**src/rtl/i2s_channel_router_pkg.sv**
```systemverilog
// Shared types for the I2S channel router and related I2S blocks.
package i2s_router_pkg;

   typedef enum logic [1:0] {
      MODE_PASS = 2'd0,
      MODE_XOR  = 2'd1,
      MODE_SWAP = 2'd2,
      MODE_MUTE = 2'd3
   } mode_t;

   localparam logic SIDE_LEFT  = 1'b0;
   localparam logic SIDE_RIGHT = 1'b1;

endpackage

```
**src/rtl/i2s_channel_router_if.sv**
```systemverilog
// Pin-side and consumer-side signal bundle of the I2S channel router.
interface i2s_channel_router_if #(
   parameter int unsigned N_CH   = 4,
   parameter int unsigned WORD_W = 16,
   parameter int unsigned SEL_W  = $clog2(N_CH)
);

   logic              ws;
   logic [N_CH-1:0]   sd_in;
   logic [SEL_W-1:0]  ch_sel;
   logic [1:0]        mode;
   logic              sd_out;
   logic              wsd;
   logic              wsp;
   logic [WORD_W-1:0] word_out;
   logic              word_side;
   logic              word_valid;
   logic              parity_left;
   logic              parity_right;

   modport master (
      output ws, sd_in, ch_sel, mode,
      input  sd_out, wsd, wsp, word_out, word_side, word_valid, parity_left, parity_right
   );

   modport slave (
      input  ws, sd_in, ch_sel, mode,
      output sd_out, wsd, wsp, word_out, word_side, word_valid, parity_left, parity_right
   );

endinterface

```
**src/rtl/i2s_frame_sync.sv**
```systemverilog
// I2S word-select pipeline: delayed ws, one-sck change pulse and a saturating
// per-half-frame bit counter that restarts at 1 on the MSB edge.
module i2s_frame_sync #(
   parameter int unsigned WORD_W = 16,
   parameter int unsigned CNT_W  = $clog2(WORD_W + 1)
) (
   input  logic             sck,
   input  logic             rst,
   input  logic             ws_i,
   output logic             wsd_o,
   output logic             wsp_o,
   output logic [CNT_W-1:0] bit_cnt_o
);

   localparam logic [CNT_W-1:0] CntMax = CNT_W'(WORD_W);

   logic             ws_d1_q, ws_d2_q;
   logic [CNT_W-1:0] cnt_q, cnt_d;
   logic             wsp;

   assign wsp = ws_d1_q ^ ws_d2_q;

   always_comb begin
      cnt_d = cnt_q;
      if (wsp) begin
         cnt_d = CNT_W'(1);
      end else if (cnt_q < CntMax) begin
         cnt_d = cnt_q + CNT_W'(1);
      end
   end

   always_ff @(posedge sck) begin
      if (rst) begin
         ws_d1_q <= 1'b0;
         ws_d2_q <= 1'b0;
         cnt_q   <= '0;
      end else begin
         ws_d1_q <= ws_i;
         ws_d2_q <= ws_d1_q;
         cnt_q   <= cnt_d;
      end
   end

   assign wsd_o     = ws_d1_q;
   assign wsp_o     = wsp;
   assign bit_cnt_o = cnt_q;

endmodule

```
**src/rtl/i2s_channel_router.sv**
```systemverilog
// Routes N_CH I2S data lines to one serial output (pass/xor/swap/mute) and
// deserialises the selected channel into words with per-side parity.
module i2s_channel_router
   import i2s_router_pkg::*;
#(
   parameter int unsigned N_CH   = 4,
   parameter int unsigned WORD_W = 16,
   parameter int unsigned SEL_W  = $clog2(N_CH)
) (
   input logic                 sck,
   input logic                 rst,
   i2s_channel_router_if.slave bus
);

   localparam int unsigned CNT_W = $clog2(WORD_W + 1);

   logic             wsd, wsp;
   logic [CNT_W-1:0] bit_cnt;

   i2s_frame_sync #(
      .WORD_W (WORD_W),
      .CNT_W  (CNT_W)
   ) u_frame_sync (
      .sck       (sck),
      .rst       (rst),
      .ws_i      (bus.ws),
      .wsd_o     (wsd),
      .wsp_o     (wsp),
      .bit_cnt_o (bit_cnt)
   );

   logic [SEL_W-1:0]  sel_q, sel_d, eff_sel;
   mode_t             mode_q, mode_d, eff_mode;
   logic              first_q, first_d;
   logic [WORD_W-1:0] capture_q, capture_d;
   logic [WORD_W-1:0] swap_q, swap_d;
   logic [WORD_W-1:0] word_out_q, word_out_d;
   logic              sd_out_q, sd_out_d;
   logic              word_side_q, word_side_d;
   logic              word_valid_q, word_valid_d;
   logic              parity_left_q, parity_left_d;
   logic              parity_right_q, parity_right_d;
   logic              sel_bit, swap_bit, ended_side;

   always_comb begin
      // Selection and mode switch on the MSB edge itself, so the new half-frame is routed fully.
      eff_sel        = wsp ? bus.ch_sel : sel_q;
      eff_mode       = wsp ? mode_t'(bus.mode) : mode_q;
      sel_bit        = bus.sd_in[eff_sel];
      ended_side     = ~wsd;
      sel_d          = sel_q;
      mode_d         = mode_q;
      first_d        = first_q;
      capture_d      = capture_q;
      swap_d         = swap_q << 1;
      swap_bit       = swap_q[WORD_W-1];
      word_out_d     = word_out_q;
      word_side_d    = word_side_q;
      word_valid_d   = 1'b0;
      parity_left_d  = parity_left_q;
      parity_right_d = parity_right_q;
      sd_out_d       = 1'b0;

      if (wsp) begin
         sel_d                 = bus.ch_sel;
         mode_d                = eff_mode;
         first_d               = 1'b0;
         capture_d             = '0;
         capture_d[WORD_W-1]   = sel_bit;
         swap_d                = '0;
         swap_bit              = 1'b0;
         if (!first_q) begin
            word_out_d   = capture_q;
            word_side_d  = ended_side;
            word_valid_d = 1'b1;
            swap_d       = capture_q << 1;
            swap_bit     = capture_q[WORD_W-1];
            if (ended_side == SIDE_LEFT) begin
               parity_left_d = ^capture_q;
            end else begin
               parity_right_d = ^capture_q;
            end
         end
      end else begin
         // A saturated count matches no bit position, so long half-frames are ignored.
         for (int i = 0; i < int'(WORD_W); i++) begin
            if (int'(bit_cnt) == int'(WORD_W) - 1 - i) begin
               capture_d[i] = sel_bit;
            end
         end
      end

      unique case (eff_mode)
         MODE_PASS: sd_out_d = sel_bit;
         MODE_XOR:  sd_out_d = ^bus.sd_in;
         MODE_SWAP: sd_out_d = swap_bit;
         MODE_MUTE: sd_out_d = 1'b0;
      endcase
   end

   always_ff @(posedge sck) begin
      if (rst) begin
         sel_q          <= '0;
         mode_q         <= MODE_PASS;
         first_q        <= 1'b1;
         capture_q      <= '0;
         swap_q         <= '0;
         word_out_q     <= '0;
         sd_out_q       <= 1'b0;
         word_side_q    <= 1'b0;
         word_valid_q   <= 1'b0;
         parity_left_q  <= 1'b0;
         parity_right_q <= 1'b0;
      end else begin
         sel_q          <= sel_d;
         mode_q         <= mode_d;
         first_q        <= first_d;
         capture_q      <= capture_d;
         swap_q         <= swap_d;
         word_out_q     <= word_out_d;
         sd_out_q       <= sd_out_d;
         word_side_q    <= word_side_d;
         word_valid_q   <= word_valid_d;
         parity_left_q  <= parity_left_d;
         parity_right_q <= parity_right_d;
      end
   end

   assign bus.sd_out       = sd_out_q;
   assign bus.wsd          = wsd;
   assign bus.wsp          = wsp;
   assign bus.word_out     = word_out_q;
   assign bus.word_side    = word_side_q;
   assign bus.word_valid   = word_valid_q;
   assign bus.parity_left  = parity_left_q;
   assign bus.parity_right = parity_right_q;

endmodule

```
**src/flat_wrapper.sv**
```systemverilog
// flat-port wrapper written by rule: the top's interface ports become plain ports
module i2s_channel_router_flat import i2s_router_pkg::*;
#(
   parameter int unsigned N_CH   = 4,
   parameter int unsigned WORD_W = 16,
   parameter int unsigned SEL_W  = $clog2(N_CH)
)
  (sck, rst, bus_ws, bus_sd_in, bus_ch_sel, bus_mode, bus_sd_out, bus_wsd, bus_wsp, bus_word_out, bus_word_side, bus_word_valid, bus_parity_left, bus_parity_right);
  i2s_channel_router_if #(.N_CH(N_CH), .WORD_W(WORD_W), .SEL_W(SEL_W)) bus_i ();
  input logic sck;
  input logic rst;
  input wire logic [$bits(bus_i.ws)-1:0] bus_ws;
  input wire logic [$bits(bus_i.sd_in)-1:0] bus_sd_in;
  input wire logic [$bits(bus_i.ch_sel)-1:0] bus_ch_sel;
  input wire logic [$bits(bus_i.mode)-1:0] bus_mode;
  output wire logic [$bits(bus_i.sd_out)-1:0] bus_sd_out;
  output wire logic [$bits(bus_i.wsd)-1:0] bus_wsd;
  output wire logic [$bits(bus_i.wsp)-1:0] bus_wsp;
  output wire logic [$bits(bus_i.word_out)-1:0] bus_word_out;
  output wire logic [$bits(bus_i.word_side)-1:0] bus_word_side;
  output wire logic [$bits(bus_i.word_valid)-1:0] bus_word_valid;
  output wire logic [$bits(bus_i.parity_left)-1:0] bus_parity_left;
  output wire logic [$bits(bus_i.parity_right)-1:0] bus_parity_right;
  assign bus_i.ws = bus_ws;
  assign bus_i.sd_in = bus_sd_in;
  assign bus_i.ch_sel = bus_ch_sel;
  assign bus_i.mode = bus_mode;
  assign bus_sd_out = bus_i.sd_out;
  assign bus_wsd = bus_i.wsd;
  assign bus_wsp = bus_i.wsp;
  assign bus_word_out = bus_i.word_out;
  assign bus_word_side = bus_i.word_side;
  assign bus_word_valid = bus_i.word_valid;
  assign bus_parity_left = bus_i.parity_left;
  assign bus_parity_right = bus_i.parity_right;
  i2s_channel_router #(.N_CH(N_CH), .WORD_W(WORD_W), .SEL_W(SEL_W)) u_core (.sck(sck), .rst(rst), .bus(bus_i));
endmodule
```
**config.mk**
```make
export PLATFORM = ihp-sg13g2
export DESIGN_NAME = i2s_channel_router_flat
export DESIGN_NICKNAME = d
export VERILOG_FILES = /design/src/rtl/i2s_channel_router_pkg.sv /design/src/rtl/i2s_channel_router_if.sv /design/src/rtl/i2s_frame_sync.sv /design/src/rtl/i2s_channel_router.sv /design/src/flat_wrapper.sv
export SDC_FILE = /design/constraint.sdc
export NUM_CORES = 1
export LEC_CHECK = 0
export ABC_AREA = 1
export BUFFER_PORTS_ARGS = -buffer_cell sg13g2_buf_1
export CAP_MARGIN = 10
export CORE_ASPECT_RATIO = 0.75
export CORE_MARGIN = 30
export CORE_UTILIZATION = 50
export DETAILED_ROUTE_END_ITERATION = 10
export HOLD_SLACK_MARGIN = 0.06
export PLACE_DENSITY = 0.81
export REMOVE_ABC_BUFFERS = 1
export SETUP_SLACK_MARGIN = 0.15
export SLEW_MARGIN = 20
export SYNTH_ARGS = -nofsm -noshare
export SYNTH_HDL_FRONTEND = slang
export SYNTH_SLANG_ARGS = --single-unit
```
**constraint.sdc**
```tcl
create_clock -name sck -period 1.5 [get_ports sck]
set_input_delay 0.225 -clock sck [delete_from_list [all_inputs] [get_ports sck]]
set_output_delay 0.225 -clock sck [all_outputs]
set_load 0.005 [all_outputs]
```
# Yosys cells after proc, flatten, opt, wreduce, memory -nomap -nowiden
# Index checks and enable logic that the tools add are counted.
[totals] memories=0 mem_bits_rw=0 ff_bits=65 romBits=0 in_bits=11 latchBits=0 wordCells=96
[classes] mul=0 add_sub_neg=1 n_bitwise=4 muxes=29 reduce_logical=11 n_lt_le_gt_ge=2 n_div=0 n_eq_ne=18 shifts=0
[op_table] cell="two-way mux 16 bit" n=3
[op_table] cell="equality test 5 bit, second input constant" n=8
[op_table] cell="two-way mux 1 bit" n=22
[op_table] cell="equality test 5 x 4 -> 1 bit, second input constant" n=4
[op_table] cell="XOR reduction 16 bit" n=1
[op_table] cell="equality test 5 x 3 -> 1 bit, second input constant" n=2
[op_table] cell="AND reduction 3 bit" n=2
[op_table] cell="adder 5 x 1 -> 5 bit, second input constant" n=1
[op_table] cell="equality test 5 x 2 -> 1 bit, second input constant" n=1
[op_table] cell="zero test 5 bit" n=1
[op_table] cell="< comparator 5 bit, second input constant" n=1
[op_table] cell="equality test 2 bit, second input constant" n=2
[op_table] cell="two-way mux 2 bit" n=2
[op_table] cell="case mux 1 bit (4 select lines)" n=1
[op_table] cell="nonzero test 2 bit" n=2
[op_table] cell="OR reduction 2 bit" n=2
[op_table] cell="XOR reduction 4 bit" n=1
[op_table] cell="< comparator 2 x 3 -> 1 bit, second input constant" n=1
[op_table] cell="NOT 1 bit" n=3
[op_table] cell="binary-select mux 1 bit (select 2 bit)" n=1
[op_table] cell="equality test 2 x 1 -> 1 bit, second input constant" n=1
[op_table] cell="zero test 2 bit" n=1
[op_table] cell="AND reduction 2 bit" n=1
[op_table] cell="bitwise XOR 1 bit" n=1

# Longest topological paths before layout
# Gate-level depths: netlist (run 1).
[logic_depth] ltp_word=6 depth_mapped=11

# Cells and area by module
# Synthesis (run 1) repeated with hierarchy kept, for this count alone.
[hier_totals] hier_cells=321 hier_area_um2=5468.6
[modules_own_cells] mod="i2s_channel_router" seq_area_each_um2=2792.4 area_each_um2=4873.4 n_inst=1 cells_per_inst=285
[modules_own_cells] mod="i2s_frame_sync" seq_area_each_um2=342.9 area_each_um2=595.1 n_inst=1 cells_per_inst=36

# Worst setup path after synthesis (run 1)
# OpenSTA, ideal clock, no wires.
[synth_path] path_kind="reg2reg" start="register u_core.u_frame_sync.ws_d1_q (netlist: u_core.u_frame_sync.wsd_o)" end="register u_core.capture_q[8]" required_ns=1.378 arrival_ns=0.924 path_stages_with_launch=11 setup_slack_ns=0.454 synth_period_minus_slack_ns=1.046 path_cell_list="dfrbpq_1 -> inv_2 -> nand2_2 -> nand2_2 -> buf_8 -> o21ai_1 -> a21oi_1 -> nand2_1 -> nand2_2 -> buf_8 -> a21oi_2"
[synth_between] elab_chain_len=4 elab_cells_between_ends=5
[synth_rtl] element="start, declared" line_no="i2s_frame_sync.sv:17" rtl="logic ws_d1_q, ws_d2_q;"
[synth_rtl] element="start signal, assigned" line_no="i2s_frame_sync.sv:38" rtl="ws_d1_q <= ws_i;"
[synth_rtl] element="bitwise XOR 1 bit *" line_no="i2s_frame_sync.sv:21" rtl="assign wsp = ws_d1_q ^ ws_d2_q;"
[synth_rtl] element="two-way mux 2 bit" line_no="i2s_channel_router.sv:47" rtl="eff_sel = wsp ? bus.ch_sel : sel_q;"
[synth_rtl] element="binary-select mux 1 bit (select 2 bit)" line_no="i2s_channel_router.sv:49" rtl="sel_bit = bus.sd_in[eff_sel];"
[synth_rtl] element="two-way mux 1 bit (implied by the code)" line_no="i2s_channel_router.sv:49"
[synth_rtl] element="end signal, assigned" line_no="i2s_channel_router.sv:118" rtl="capture_q <= capture_d;"
[synth_rtl] element="end, declared" line_no="i2s_channel_router.sv:35" rtl="logic [WORD_W-1:0] capture_q, capture_d;"
# Mark *: on every way between the ends. The rest lies on a longest branch, timed or not. The select of a mux whose other input is x is not followed.
# A chain may end at the register's enable or synchronous reset.

# Worst setup path in the final report (run 1)
[layout_path] start="register u_core.u_frame_sync.ws_d1_q (netlist: u_core.u_frame_sync.wsd_o)" end="output port bus_wsp"
[layout_between] elab_chain_len=1
[layout_rtl] element="bitwise XOR 1 bit" line_no="i2s_frame_sync.sv:21"
[layout_rtl] element="end, declared" line_no="flat_wrapper.sv:18" rtl="output wire logic [$bits(bus_i.wsp)-1:0] bus_wsp;"
# Every way passes these cells.

==> metrics.md, run 1 <==
| Metric | Value |
|---|---|
| H-tree levels | `4` |
| Hold Path Class | `primary input to flop` |
| RSZ-0062 raised after global routing | `false` |
| Clock sinks | `64` |
| Routed WL | `9.041 mm` |
| Final Max Tran Viols | `0` |
| Outcome | `complete, but fails checks` |
| Buf/Inv on CP | `4` |
| Distinct cells, synth | `23` |
| DR iter-0 viols | `117` |
| Reg2Reg Depth | `10` |
| I/O pin cnt | `34` |
| Fmax achieved | `790.9 MHz` |
| Synthesized flop and latch total | `64` |
| Setup Skew | `0.006286 ns` |
| Pin count of the biggest net entering global routing | `17` |
| Final min period | `1.264 ns` |
| Post-Synthesis Cells | `309` |
| Chip Width | `179.4 um` |
| CTS Buffer Depth | `2` |
| Number of vias per cell | `5.065` |
| Critical path depth | `6` |
| # diodes | `0` |
| Nets | `444` |
| Avg Inst Size Synth | `17.29 um^2` |
| Top cell type's share of synthesized area | `58.68%` |
| Initial antenna violation count | `0` |
| Number of max-cap violations | `0` |
| Setup TNS | `0 ns` |
| Inserted Clock Buffers | `17` |
| Max incr delay on CP | `0.21 ns` |
| Final Cycle Share | `84.29%` |
| Hold Violations, Final | `0` |
| Synthesis Warnings | `1` |
| Routed Metal2 length | `5.091 mm` |
| Full die area | `26,820 um^2` |
| # DRC | `0` |
| Max-fanout violation count | `1` |
| Final Util | `62.48%` |
| GRT Total Usage | `4.847%` |
| GRT overflow | `0` |
| Delay-heaviest family, CP | `buffers and inverters` |
| Failing checks | `max-fanout violations` |
| Pwr/cell area | `591.4 nW/um^2` |
| Seq/Total Area, Yosys | `58.68%` |
| Core area | `10,350 um^2` |
| Worst setup endpoint | `bus_wsp` |
| Most frequent cells in the layout | `64 x dfrbpq_1, 64 x tiehi, 53 x o21ai_1` |
| Area Growth Syn to Fin | `21.02%` |
| FF-to-FF End | `u_core.capture_q[15]` |
| Row count | `23` |
| Kind of end point of the critical path | `output pin` |
| Top area cells in the synthesized netlist | `dfrbpq_1 59%, o21ai_1 9.0%, nand2_1 5.6%` |
| I/O Buffers | `33` |
| Static Leak | `275.7 nW` |
| Worst rel slew slack | `90.71%` |
| Die Span Y | `149.5 um` |
| Critical-path cell list | `inv_2 > nand2_2 > nand2_2 > buf_2 > inv_2 > buf_1` |
| Worst Max-Slew Pin Slew | `0.2331 ns` |
| DRT Pass-1 Iters | `4` |
| Clock root buffer | `buf_4` |
| Dpl cells | `409` |
| R2R Path Start | `u_core.u_frame_sync.wsd_o` |
| Critical path type | `flop to output pin` |
| Final Setup Violations | `0` |
| R2R Setup Slk | `0.27 ns` |
| Starting Density | `51.63%` |
| Worst-path clk slew | `0.03 ns` |
| Critical Path RT | `1.27 ns` |
| Metal4 wire length | `148 um` |
| Non-Filler Instances | `431` |
| Worst EP arrival | `1.04 ns` |
| Overall power | `3.825 mW` |
| DP Wirelength | `7.142 mm` |
| Routed wire per std cell | `20.98 um` |
| DR WL Metal3 | `3.801 mm` |
| CTS tree | `built` |
| Post-synth top area cell | `dfrbpq_1` |
| # Taps | `0` |
| Post-Syn Area | `5343 um^2` |
| Clock latency on the worst-skew pair | `0.33 ns` |
| Fillers | `529` |
| Max VDD drop | `7.000 mV` |
| Crit-path slowest cell | `dfrbpq_1` |
| Ratio of cells with drive above 1 in the final layout | `10.44%` |
| Via Count | `2,183` |
| Crit-path max FO | `7` |
| Launch point of the worst path | `u_core.u_frame_sync.wsd_o` |
| Global-route wire length before repair | `14.25 mm` |
| Placer Congestion | `0.4805` |
| Vias in the first global route | `2,358` |
| Startpoint Class | `flop` |
| Final ANT Viol Nets | `0` |
==> worst reg2reg max path, stage by stage (launching register included) <==
cell,delay (ns)
dfrbpq_1,0.21
inv_2,0.05
nand2_2,0.04
nand2_2,0.11
nand2b_1,0.10
nand2_1,0.11
nand2_1,0.06
nand3_1,0.10
nand2_2,0.08
buf_2,0.16
a21oi_1,0.08
==> where the power goes <==
part	total [mW]	switching [mW]	internal [mW]
Sequential	2.37	0.0164	2.35
Combinational	0.215	0.146	0.0691
Clock	1.24	0.442	0.801
Total	3.82	0.605	3.22
==> flip-flops by register name, indices dropped and copies added, names as in the netlist <==
signal	count
u_core.bus.word_valid	1
u_core.u_frame_sync.bit_cnt_o	5
u_core.u_frame_sync.ws_d2_q	1
u_core.u_frame_sync.wsd_o	1
u_core.capture_q	16
u_core.swap_q	15
u_core.bus.word_side	1
u_core.bus.word_out	16
u_core.bus.sd_out	1
u_core.bus.parity_left	1
u_core.bus.parity_right	1
u_core.sel_q	2
u_core.first_q	1
u_core.mode_q	2
==> cell families (layout without fill, tap and decap cells) <==
| logic type | after synthesis | count (layout) | synth area share (%) |
|---|---|---|---|
| flip-flops | 64 | 64 | 58.68 |
| buffers and inverters | 52 | 111 | 6.791 |
| XOR/XNOR | 24 | 24 | 6.520 |
| AO/OA/AOI/OAI | 79 | 79 | 14.50 |
| AND/OR/NAND/NOR | 89 | 89 | 13.38 |
| other | 1 | 64 | 0.1358 |
==> metrics by stage <==
stage,cell area (um^2),hold slack (ns),worst slack [ns]
6_report,6467,0.1509,0.2356
5_1_grt,6467,0.1480,0.1488
4_1_cts,6425,0.1399,0.2064
3_5_place_dp,6017,0.2756,0.2248
3_3_place_gp,6017,0.2700,0.2984
2_1_floorplan,5695,0.2679,0.4062
==> how the worst min path moves through the flow <==
stage | startpoint | endpoint | cells after the start
after CTS | rst | u_core.bus.word_out[15] | 2
after detailed placement | u_core.swap_q[3] | u_core.swap_q[4] | 2
after global routing | rst | u_core.bus.word_out[15] | 2
final | rst | u_core.bus.word_out[15] | 2
after global placement | u_core.swap_q[5] | u_core.swap_q[6] | 2
after floorplan | u_core.swap_q[1] | u_core.swap_q[2] | 2
==> cells in the mapped netlist <==
library cell	n
buf_2	3
a21o_1	1
xor2_1	8
nand2_1	41
inv_2	4
dfrbpq_1	64
nand3_1	5
buf_1	1
nand2_2	4
nor2_2	2
a21oi_2	10
inv_4	1
xnor2_1	16
a21oi_1	15
buf_8	3
nand2b_1	3
nor3_1	13
nor2b_1	2
nor2_1	18
inv_1	40
tiehi	1
o21ai_1	53
nand3b_1	1
==> what timing repair did <==
item	CTS	global route
endpoints found under the setup margin	0	46
setup buffers	0	4
hold buffers	1	0
gates resized for setup	0	6
endpoints found under the hold margin	1	0
==> routing by layer <==
metal | global-route usage (%) | up-vias | part of all wire (%)
Metal1 | - | 1234 | -
Metal2 | 12.28 | 923 | 56
Metal3 | 7.620 | 26 | 42
Metal4 | 0 | 0 | 1.6
Metal5 | 0 | - | 0
==> cell type report <==
| cell class | count | area, um^2 | share of cell area (%) |
|---|---|---|---|
| Clock buffer | 17 | 391.9 | 6.061 |
| Inverter | 45 | 257.6 | 3.984 |
| Multi-Input combinational cell | 192 | 1842 | 28.48 |
| Sequential cell | 64 | 3135 | 48.48 |
| Tie cell | 64 | 464.5 | 7.183 |
| Timing Repair Buffer | 49 | 375.6 | 5.808 |
No activity file was read; power rests on OpenSTA's default activity.
==> inputs of run 2 (changes only) <==
--- a/config.mk
+++ b/config.mk
@@ -13,7 +13,7 @@
 export CORE_UTILIZATION = 50
 export DETAILED_ROUTE_END_ITERATION = 10
 export HOLD_SLACK_MARGIN = 0.06
-export PLACE_DENSITY = 0.81
+export PLACE_DENSITY = 0.84
 export REMOVE_ABC_BUFFERS = 1
 export SETUP_SLACK_MARGIN = 0.15
 export SLEW_MARGIN = 20
==> constraint.sdc (replaced) <==
create_clock -name sck -period 1 [get_ports sck]
set_input_delay 0.15 -clock sck [delete_from_list [all_inputs] [get_ports sck]]
set_output_delay 0.15 -clock sck [all_outputs]
set_load 0.005 [all_outputs]
==> metrics.md, run 2 (synthesized netlist as in run 1, its figures left out) <==
| Metric | Value |
|---|---|
| CTS Buffer Depth | `2 (unchanged)` |
| I/O Buffers | `33 (unchanged)` |
| Clock sinks | `64 (unchanged)` |
| # DRC | `0 (unchanged)` |
| Starting Density | `51.63% (unchanged)` |
| Cell Area, Placed | `6329 um^2 (+5.2%)` |
| # diodes | `0 (unchanged)` |
| Crit-path max FO | `8 (+1)` |
| Static Leak | `247.8 nW (-10%)` |
| Final ANT Viol Nets | `0 (unchanged)` |
| Global-route wire length before repair | `16.03 mm (+12%)` |
| Commonest non-fill, non-tap cell in the layout | `buf_1` |
| Fmax achieved | `879.7 MHz` |
| # Taps | `0 (unchanged)` |
| Final Max Tran Viols | `0 (unchanged)` |
| Inserted Clock Buffers | `17 (unchanged)` |
| Max VDD drop | `8.419 mV (+20%)` |
| Worst EP arrival | `1.34 ns (+0.30 ns)` |
| Kind of end point of the critical path | `flop` |
| Setup Skew | `0.004653 ns (-0.001633 ns)` |
| Startpoint Class | `flop` |
| Worst rel slew slack | `87.68% (-3.0 points)` |
| Hold Path Class | `primary input to flop` |
| Critical path type | `flop to flop` |
| Fin area | `7207 um^2 (+11%)` |
| Number of vias per cell | `5.124 (+1.2%)` |
| Chip Width | `179.4 um (unchanged)` |
| Metal4 wire length | `314 um (+110%)` |
| DR iter-0 viols | `141 (+21%)` |
| Hold Violations, Final | `0 (unchanged)` |
| Full die area | `26,820 um^2 (unchanged)` |
| Row count | `23 (unchanged)` |
| Most frequent cells in the layout | `68 x buf_1, 64 x tiehi, 56 x dfrbpq_1` |
| Core area | `10,350 um^2 (unchanged)` |
| I/O pin cnt | `34 (unchanged)` |
| Area Growth Syn to Fin | `34.87%` |
| Final Util | `69.64% (+7.2 points)` |
| Worst-path clk slew | `0.03 ns (about the same)` |
| Pin count of the biggest net entering global routing | `17 (unchanged)` |
| Failing checks | `max-fanout violations, negative setup slack` |
| DRT Pass-1 Iters | `4 (unchanged)` |
| Pwr/cell area | `821.7 nW/um^2 (+39%)` |
| Routed Metal2 length | `5.724 mm (+12%)` |
| CTS tree | `built` |
| Max-fanout violation count | `1 (unchanged)` |
| GRT overflow | `0 (unchanged)` |
| RSZ-0062 raised after global routing | `true` |
| Final Cycle Share | `113.7%` |
| Ratio of cells with drive above 1 in the final layout | `22.27% (+12 points)` |
| Outcome | `complete, but fails checks` |
| Routed WL | `10.22 mm (+13%)` |
| Vias in the first global route | `2,552 (+8.2%)` |
| Post-route setup slack | `-0.1368 ns (-0.3723 ns)` |
| DR WL Metal3 | `4.162 mm (+9.5%)` |
| Routed wire per std cell | `21.47 um (+2.4%)` |
| GRT Total Usage | `5.437% (+0.59 points)` |
| Worst Max-Slew Pin Slew | `0.3090 ns (+0.07596 ns)` |
| Die Span Y | `149.5 um (unchanged)` |
| Clock root buffer | `buf_4` |
| Initial antenna violation count | `0 (unchanged)` |
| Number of max-cap violations | `0 (unchanged)` |
| H-tree levels | `4 (unchanged)` |
| DP Wirelength | `7.375 mm (+3.3%)` |
| Clock latency on the worst-skew pair | `0.33 ns (about the same)` |
| Final min period | `1.137 ns` |
| Nets | `489 (+10%)` |
| Critical Path RT | `1.21 ns (-0.06 ns)` |
| Via Count | `2,439 (+12%)` |
| Final Setup Violations | `48 (+48)` |
| Placer Congestion | `0.4827 (+0.46%)` |
run 2: cell type report:
cell class / count / area [um^2]
sequential: 64 / 3150
multi-input combinational: 192 / 2001
clock buffer: 17 / 391.9
fill: 469 / 3143
tie: 64 / 464.5
inverter: 45 / 270.3
timing repair buffer: 94 / 929.0
run 2: path summary, 6_finish.rpt:
path / slack (ns) / start / end / cells after the start
worst max-delay path: -0.14 / u_core.u_frame_sync.ws_d2_q / u_core.capture_q[4] / 10
worst max register to register: -0.14 / u_core.u_frame_sync.ws_d2_q / u_core.capture_q[4] / 10
worst min register to register: 0.28 / u_core.swap_q[3] / u_core.swap_q[4] / 2
worst min-delay path: 0.11 / bus_mode[1] / u_core.mode_q[1] / 5
run 2: what timing repair did:
action                                  4_1_cts  5_1_grt
gates resized for setup                      52       13
endpoints found under the setup margin       60       62
pin swaps                                     9        7
hold endpoints to repair                      2        0
setup buffers                                12        4
hold buffers                                  4        0
run 2: worst max-delay path, cell delays in order, from the launching register on:
cell,delay [ns]
dfrbpq_2,0.20
inv_2,0.04
nand2_2,0.04
nand2_2,0.08
buf_1,0.09
o21ai_1,0.14
a21oi_1,0.06
nand2_1,0.05
nand2_2,0.12
buf_8,0.13
a21oi_2,0.06
run 2: per-layer routing:
layer   share of wire (%)  global-route usage, %
Metal5               0.19                      0
Metal4                3.1                      0
Metal3                 41                  8.094
Metal2                 56                  14.36
run 2: metrics by stage:
step	setup WS [ns]	hold WS [ns]	power, mW	setup TNS, ns	instances
after floorplan	-0.09378	0.2027	3.783	-2.273	365
after CTS	-0.1183	0.09172	5.927	-3.798	472
after detailed placement	-0.09254	0.2756	3.953	-2.727	439
after global routing	-0.2364	0.1012	6.115	-9.361	476
after global placement	-0.02727	0.2709	3.939	-0.6702	439
final	-0.1368	0.1078	5.922	-4.709	476
run 2: power breakdown:
part	internal (mW)	switching, mW
sequential	3.53	0.0269
combinational	0.205	0.270
clock	1.20	0.691
==> inputs of run 3 (changes only) <==
--- a/config.mk
+++ b/config.mk
@@ -15,7 +15,7 @@
 export HOLD_SLACK_MARGIN = 0.06
 export PLACE_DENSITY = 0.84
 export REMOVE_ABC_BUFFERS = 1
-export SETUP_SLACK_MARGIN = 0.15
+export SETUP_SLACK_MARGIN = 0.3
 export SLEW_MARGIN = 20
 export SYNTH_ARGS = -nofsm -noshare
 export SYNTH_HDL_FRONTEND = slang
==> metrics.md, run 3 (synthesized netlist as in run 1, its figures left out) <==
| Metric | Value |
|---|---|
| DRT Pass-1 Iters | `4 (unchanged)` |
| Number of vias per cell | `5.370 (+4.8%)` |
| Full die area | `26,820 um^2 (unchanged)` |
| GR peak layer | `Metal2` |
| Max-fanout violation count | `1 (unchanged)` |
| Number of max-cap violations | `0 (unchanged)` |
| Area used by multi-input combinational logic | `2027 um^2 (+1.3%)` |
| Max incr delay on CP | `0.21 ns (about the same)` |
| Area Growth Syn to Fin | `41.19%` |
| Logic gate share of total power | `8.9% (+0.9 points)` |
| Metal3 Use GR | `8.239% (+0.14 points)` |
| Final Max Tran Viols | `0 (unchanged)` |
| CTS Buffer Depth | `2 (unchanged)` |
| Critical Path RT | `1.21 ns (about the same)` |
| Hold Violations, Final | `0 (unchanged)` |
| RSZ-0062 raised after global routing | `true` |
| Chip Width | `179.4 um (unchanged)` |
| Grt Metal4 use | `0.3205% (+0.32 points)` |
| FF-to-FF End | `u_core.bus.sd_out` |
| Max VDD drop | `14.23 mV (+69%)` |
| Routed WL | `12.16 mm (+19%)` |
| Setup Skew | `0.009056 ns (+0.004403 ns)` |
| Final ANT Viol Nets | `0 (unchanged)` |
| # DRC | `0 (unchanged)` |
| Worst Max-Slew Pin Slew | `0.3168 ns (+0.007822 ns)` |
| Fmax achieved | `764.5 MHz (-13%)` |
| Fillers | `449 (-4.3%)` |
| Starting Density | `51.63% (unchanged)` |
| Clock latency on the worst-skew pair | `0.34 ns (about the same)` |
| Crit-path max FO | `5 (-3)` |
| R2R Setup Slk | `-0.31 ns (-0.17 ns)` |
| Clock sinks | `64 (unchanged)` |
| Inserted Clock Buffers | `17 (unchanged)` |
| Fin area | `7544 um^2 (+4.7%)` |
| Metal2 GRT Util | `16.28% (+1.9 points)` |
| P_int | `4.966 mW (+0.65%)` |
| Final Cycle Share | `130.8% (+17 points)` |
| Placer Congestion | `0.4827 (unchanged)` |
| Seq pwr share | `59.1% (-0.9 points)` |
| Setup TNS | `-7.394 ns (-2.686 ns)` |
| Failing checks | `max-fanout violations, negative setup slack` |
| GRT overflow | `0 (unchanged)` |
| Vias in the first global route | `2,688 (+5.3%)` |
| Area taken by flip-flops and latches | `3164 um^2 (+0.46%)` |
| # Taps | `0 (unchanged)` |
| Routed wire per std cell | `24.31 um (+13%)` |
| Clock share of power | `32.0% (about the same)` |
| WHS Endpoint | `u_core.mode_q[1]` |
| Outcome | `complete, but fails checks` |
| I/O Buffers | `33 (unchanged)` |
| NetSw | `1.052 mW (+6.5%)` |
| Via Count | `2,685 (+10%)` |
| Nets | `513 (+4.9%)` |
| Critical-path cell list | `nand2_2 > nand2_2 > buf_4 > buf_8 > buf_4 > nand2b_1 > o21ai_1 > buf_2 > o21ai_1 > nand2_2 > nand2_2 > a21oi_2` |
| Core area | `10,350 um^2 (unchanged)` |
| Hold Path Class | `primary input to flop` |
| DR iter-0 viols | `183 (+30%)` |
| Most frequent cells in the layout | `66 x buf_1, 64 x tiehi, 53 x o21ai_1` |
| DP Wirelength | `7.375 mm (unchanged)` |
| Commonest non-fill, non-tap cell in the layout | `buf_1` |
| H-tree levels | `4 (unchanged)` |
| Delay-heaviest family, CP | `buffers and inverters` |
| Die Span Y | `149.5 um (unchanged)` |
| Reg2Reg Depth | `12 (+2)` |
| Row count | `23 (unchanged)` |
| Final min period | `1.308 ns (+0.1712 ns)` |
| Worst-path clk slew | `0.03 ns (about the same)` |
| Static Leak | `234.3 nW (-5.5%)` |
| Startpoint Class | `flop` |
| Hold slack | `0.1852 ns (+0.07736 ns)` |
| Pwr/cell area | `797.7 nW/um^2 (-2.9%)` |
| Pin count of the biggest net entering global routing | `17 (unchanged)` |
| Ratio of cells with drive above 1 in the final layout | `29.20% (+6.9 points)` |
| Kind of end point of the critical path | `flop` |
| Worst rel slew slack | `87.36% (-0.31 points)` |
| Final Setup Violations | `55 (+15%)` |
| # diodes | `0 (unchanged)` |
| Crit-path most repeated cell | `nand2_2` |
| Switching part of the total power | `17.48% (+0.80 points)` |
| Post-route setup slack | `-0.3080 ns (-0.1712 ns)` |
| I/O pin cnt | `34 (unchanged)` |
| Cell Area, Placed | `6329 um^2 (unchanged)` |
| Worst hold start | `bus_mode[1]` |
| Hold depth | `5 (unchanged)` |
| CTS tree | `built` |
| R2R Path Start | `u_core.u_frame_sync.ws_d2_q` |
| Initial antenna violation count | `0 (unchanged)` |
| Crit-path slowest cell | `dfrbpq_2` |
| Critical path type | `flop to flop` |
| Worst EP arrival | `1.52 ns (+0.18 ns)` |
| Clock root buffer | `buf_4` |
| Global-route wire length before repair | `17.39 mm (+8.5%)` |
| GRT Total Usage | `5.971% (+0.53 points)` |
| Buf/Inv on CP | `4 (+1)` |
==> run 3: cell types whose count changed in the layout (fill, tap and decap cells not counted), sizes merged <==
cell | previous run | this run
buf | 107 | 131
==> run 3: worst register-to-register path, stage delays in order (launching register included) <==
cell and delay [ns]:
dfrbpq_2 0.21, nand2_2 0.09, nand2_2 0.07, buf_4 0.10, buf_8 0.07, buf_4 0.10, nand2b_1 0.07, o21ai_1 0.06
buf_2 0.13, o21ai_1 0.10, nand2_2 0.05, nand2_2 0.06, a21oi_2 0.06
==> run 3: power groups by stage <==
stage          logic (mW)  registers (mW)  clock network, mW
3_5_place_dp        0.373            3.58                  0
4_1_cts             0.445            3.55               1.94
5_1_grt             0.578            3.56               2.05
3_3_place_gp        0.362            3.58                  0
6_report            0.536            3.56               1.92
2_1_floorplan       0.208            3.58                  0
==> run 3: final cells by class <==
class                      instances  share of cell area (%)
inverter                          45                   3.487
sequential                        64                   41.94
multi-input combinational        192                   26.86
timing repair buffer             118                   16.35
clock buffer                      17                   5.195
tie                               64                   6.157
==> run 3: worst max path at each step <==
stage                                end                         from  slack [ns]  cells after the start
finish                 u_core.bus.sd_out  u_core.u_frame_sync.ws_d2_q       -0.31                     12
global route           u_core.bus.sd_out  u_core.u_frame_sync.ws_d2_q       -0.40                     12
CTS                    u_core.bus.sd_out    u_core.u_frame_sync.wsd_o       -0.12                     11
detailed placement  u_core.capture_q[11]  u_core.u_frame_sync.ws_d2_q       -0.09                     10
global placement    u_core.capture_q[14]  u_core.u_frame_sync.ws_d2_q       -0.03                      8
floorplan            u_core.capture_q[0]    u_core.u_frame_sync.wsd_o       -0.09                      8
==> run 3: per-layer routing <==
metal / vias up / wire (um)
Metal2: 1193 / 7001
Metal5: - / 0
Metal3: 125 / 4438
Metal4: 0 / 716
Metal1: 1367 / -
==> run 3: stage by stage <==
stage                     total power [mW]  utilization, %  cells  setup slack [ns]
after floorplan                      3.783               -    365          -0.09378
after global placement               3.939           61.15    439          -0.02727
after detailed placement             3.953           61.15    439          -0.09254
after CTS                            5.938           70.76    488           -0.1183
after global routing                 6.188           72.90    500           -0.3980
final                                6.018           72.90    500           -0.3080
==> run 3: what timing repair did <==
action | CTS | global route
gates resized for setup | 80 | 28
pin swaps | 9 | 13
setup buffers | 28 | 12
endpoints found under the hold margin | 2 | 0
endpoints found under the setup margin | 83 | 85
hold buffers | 4 | 0
cloned | 0 | 0
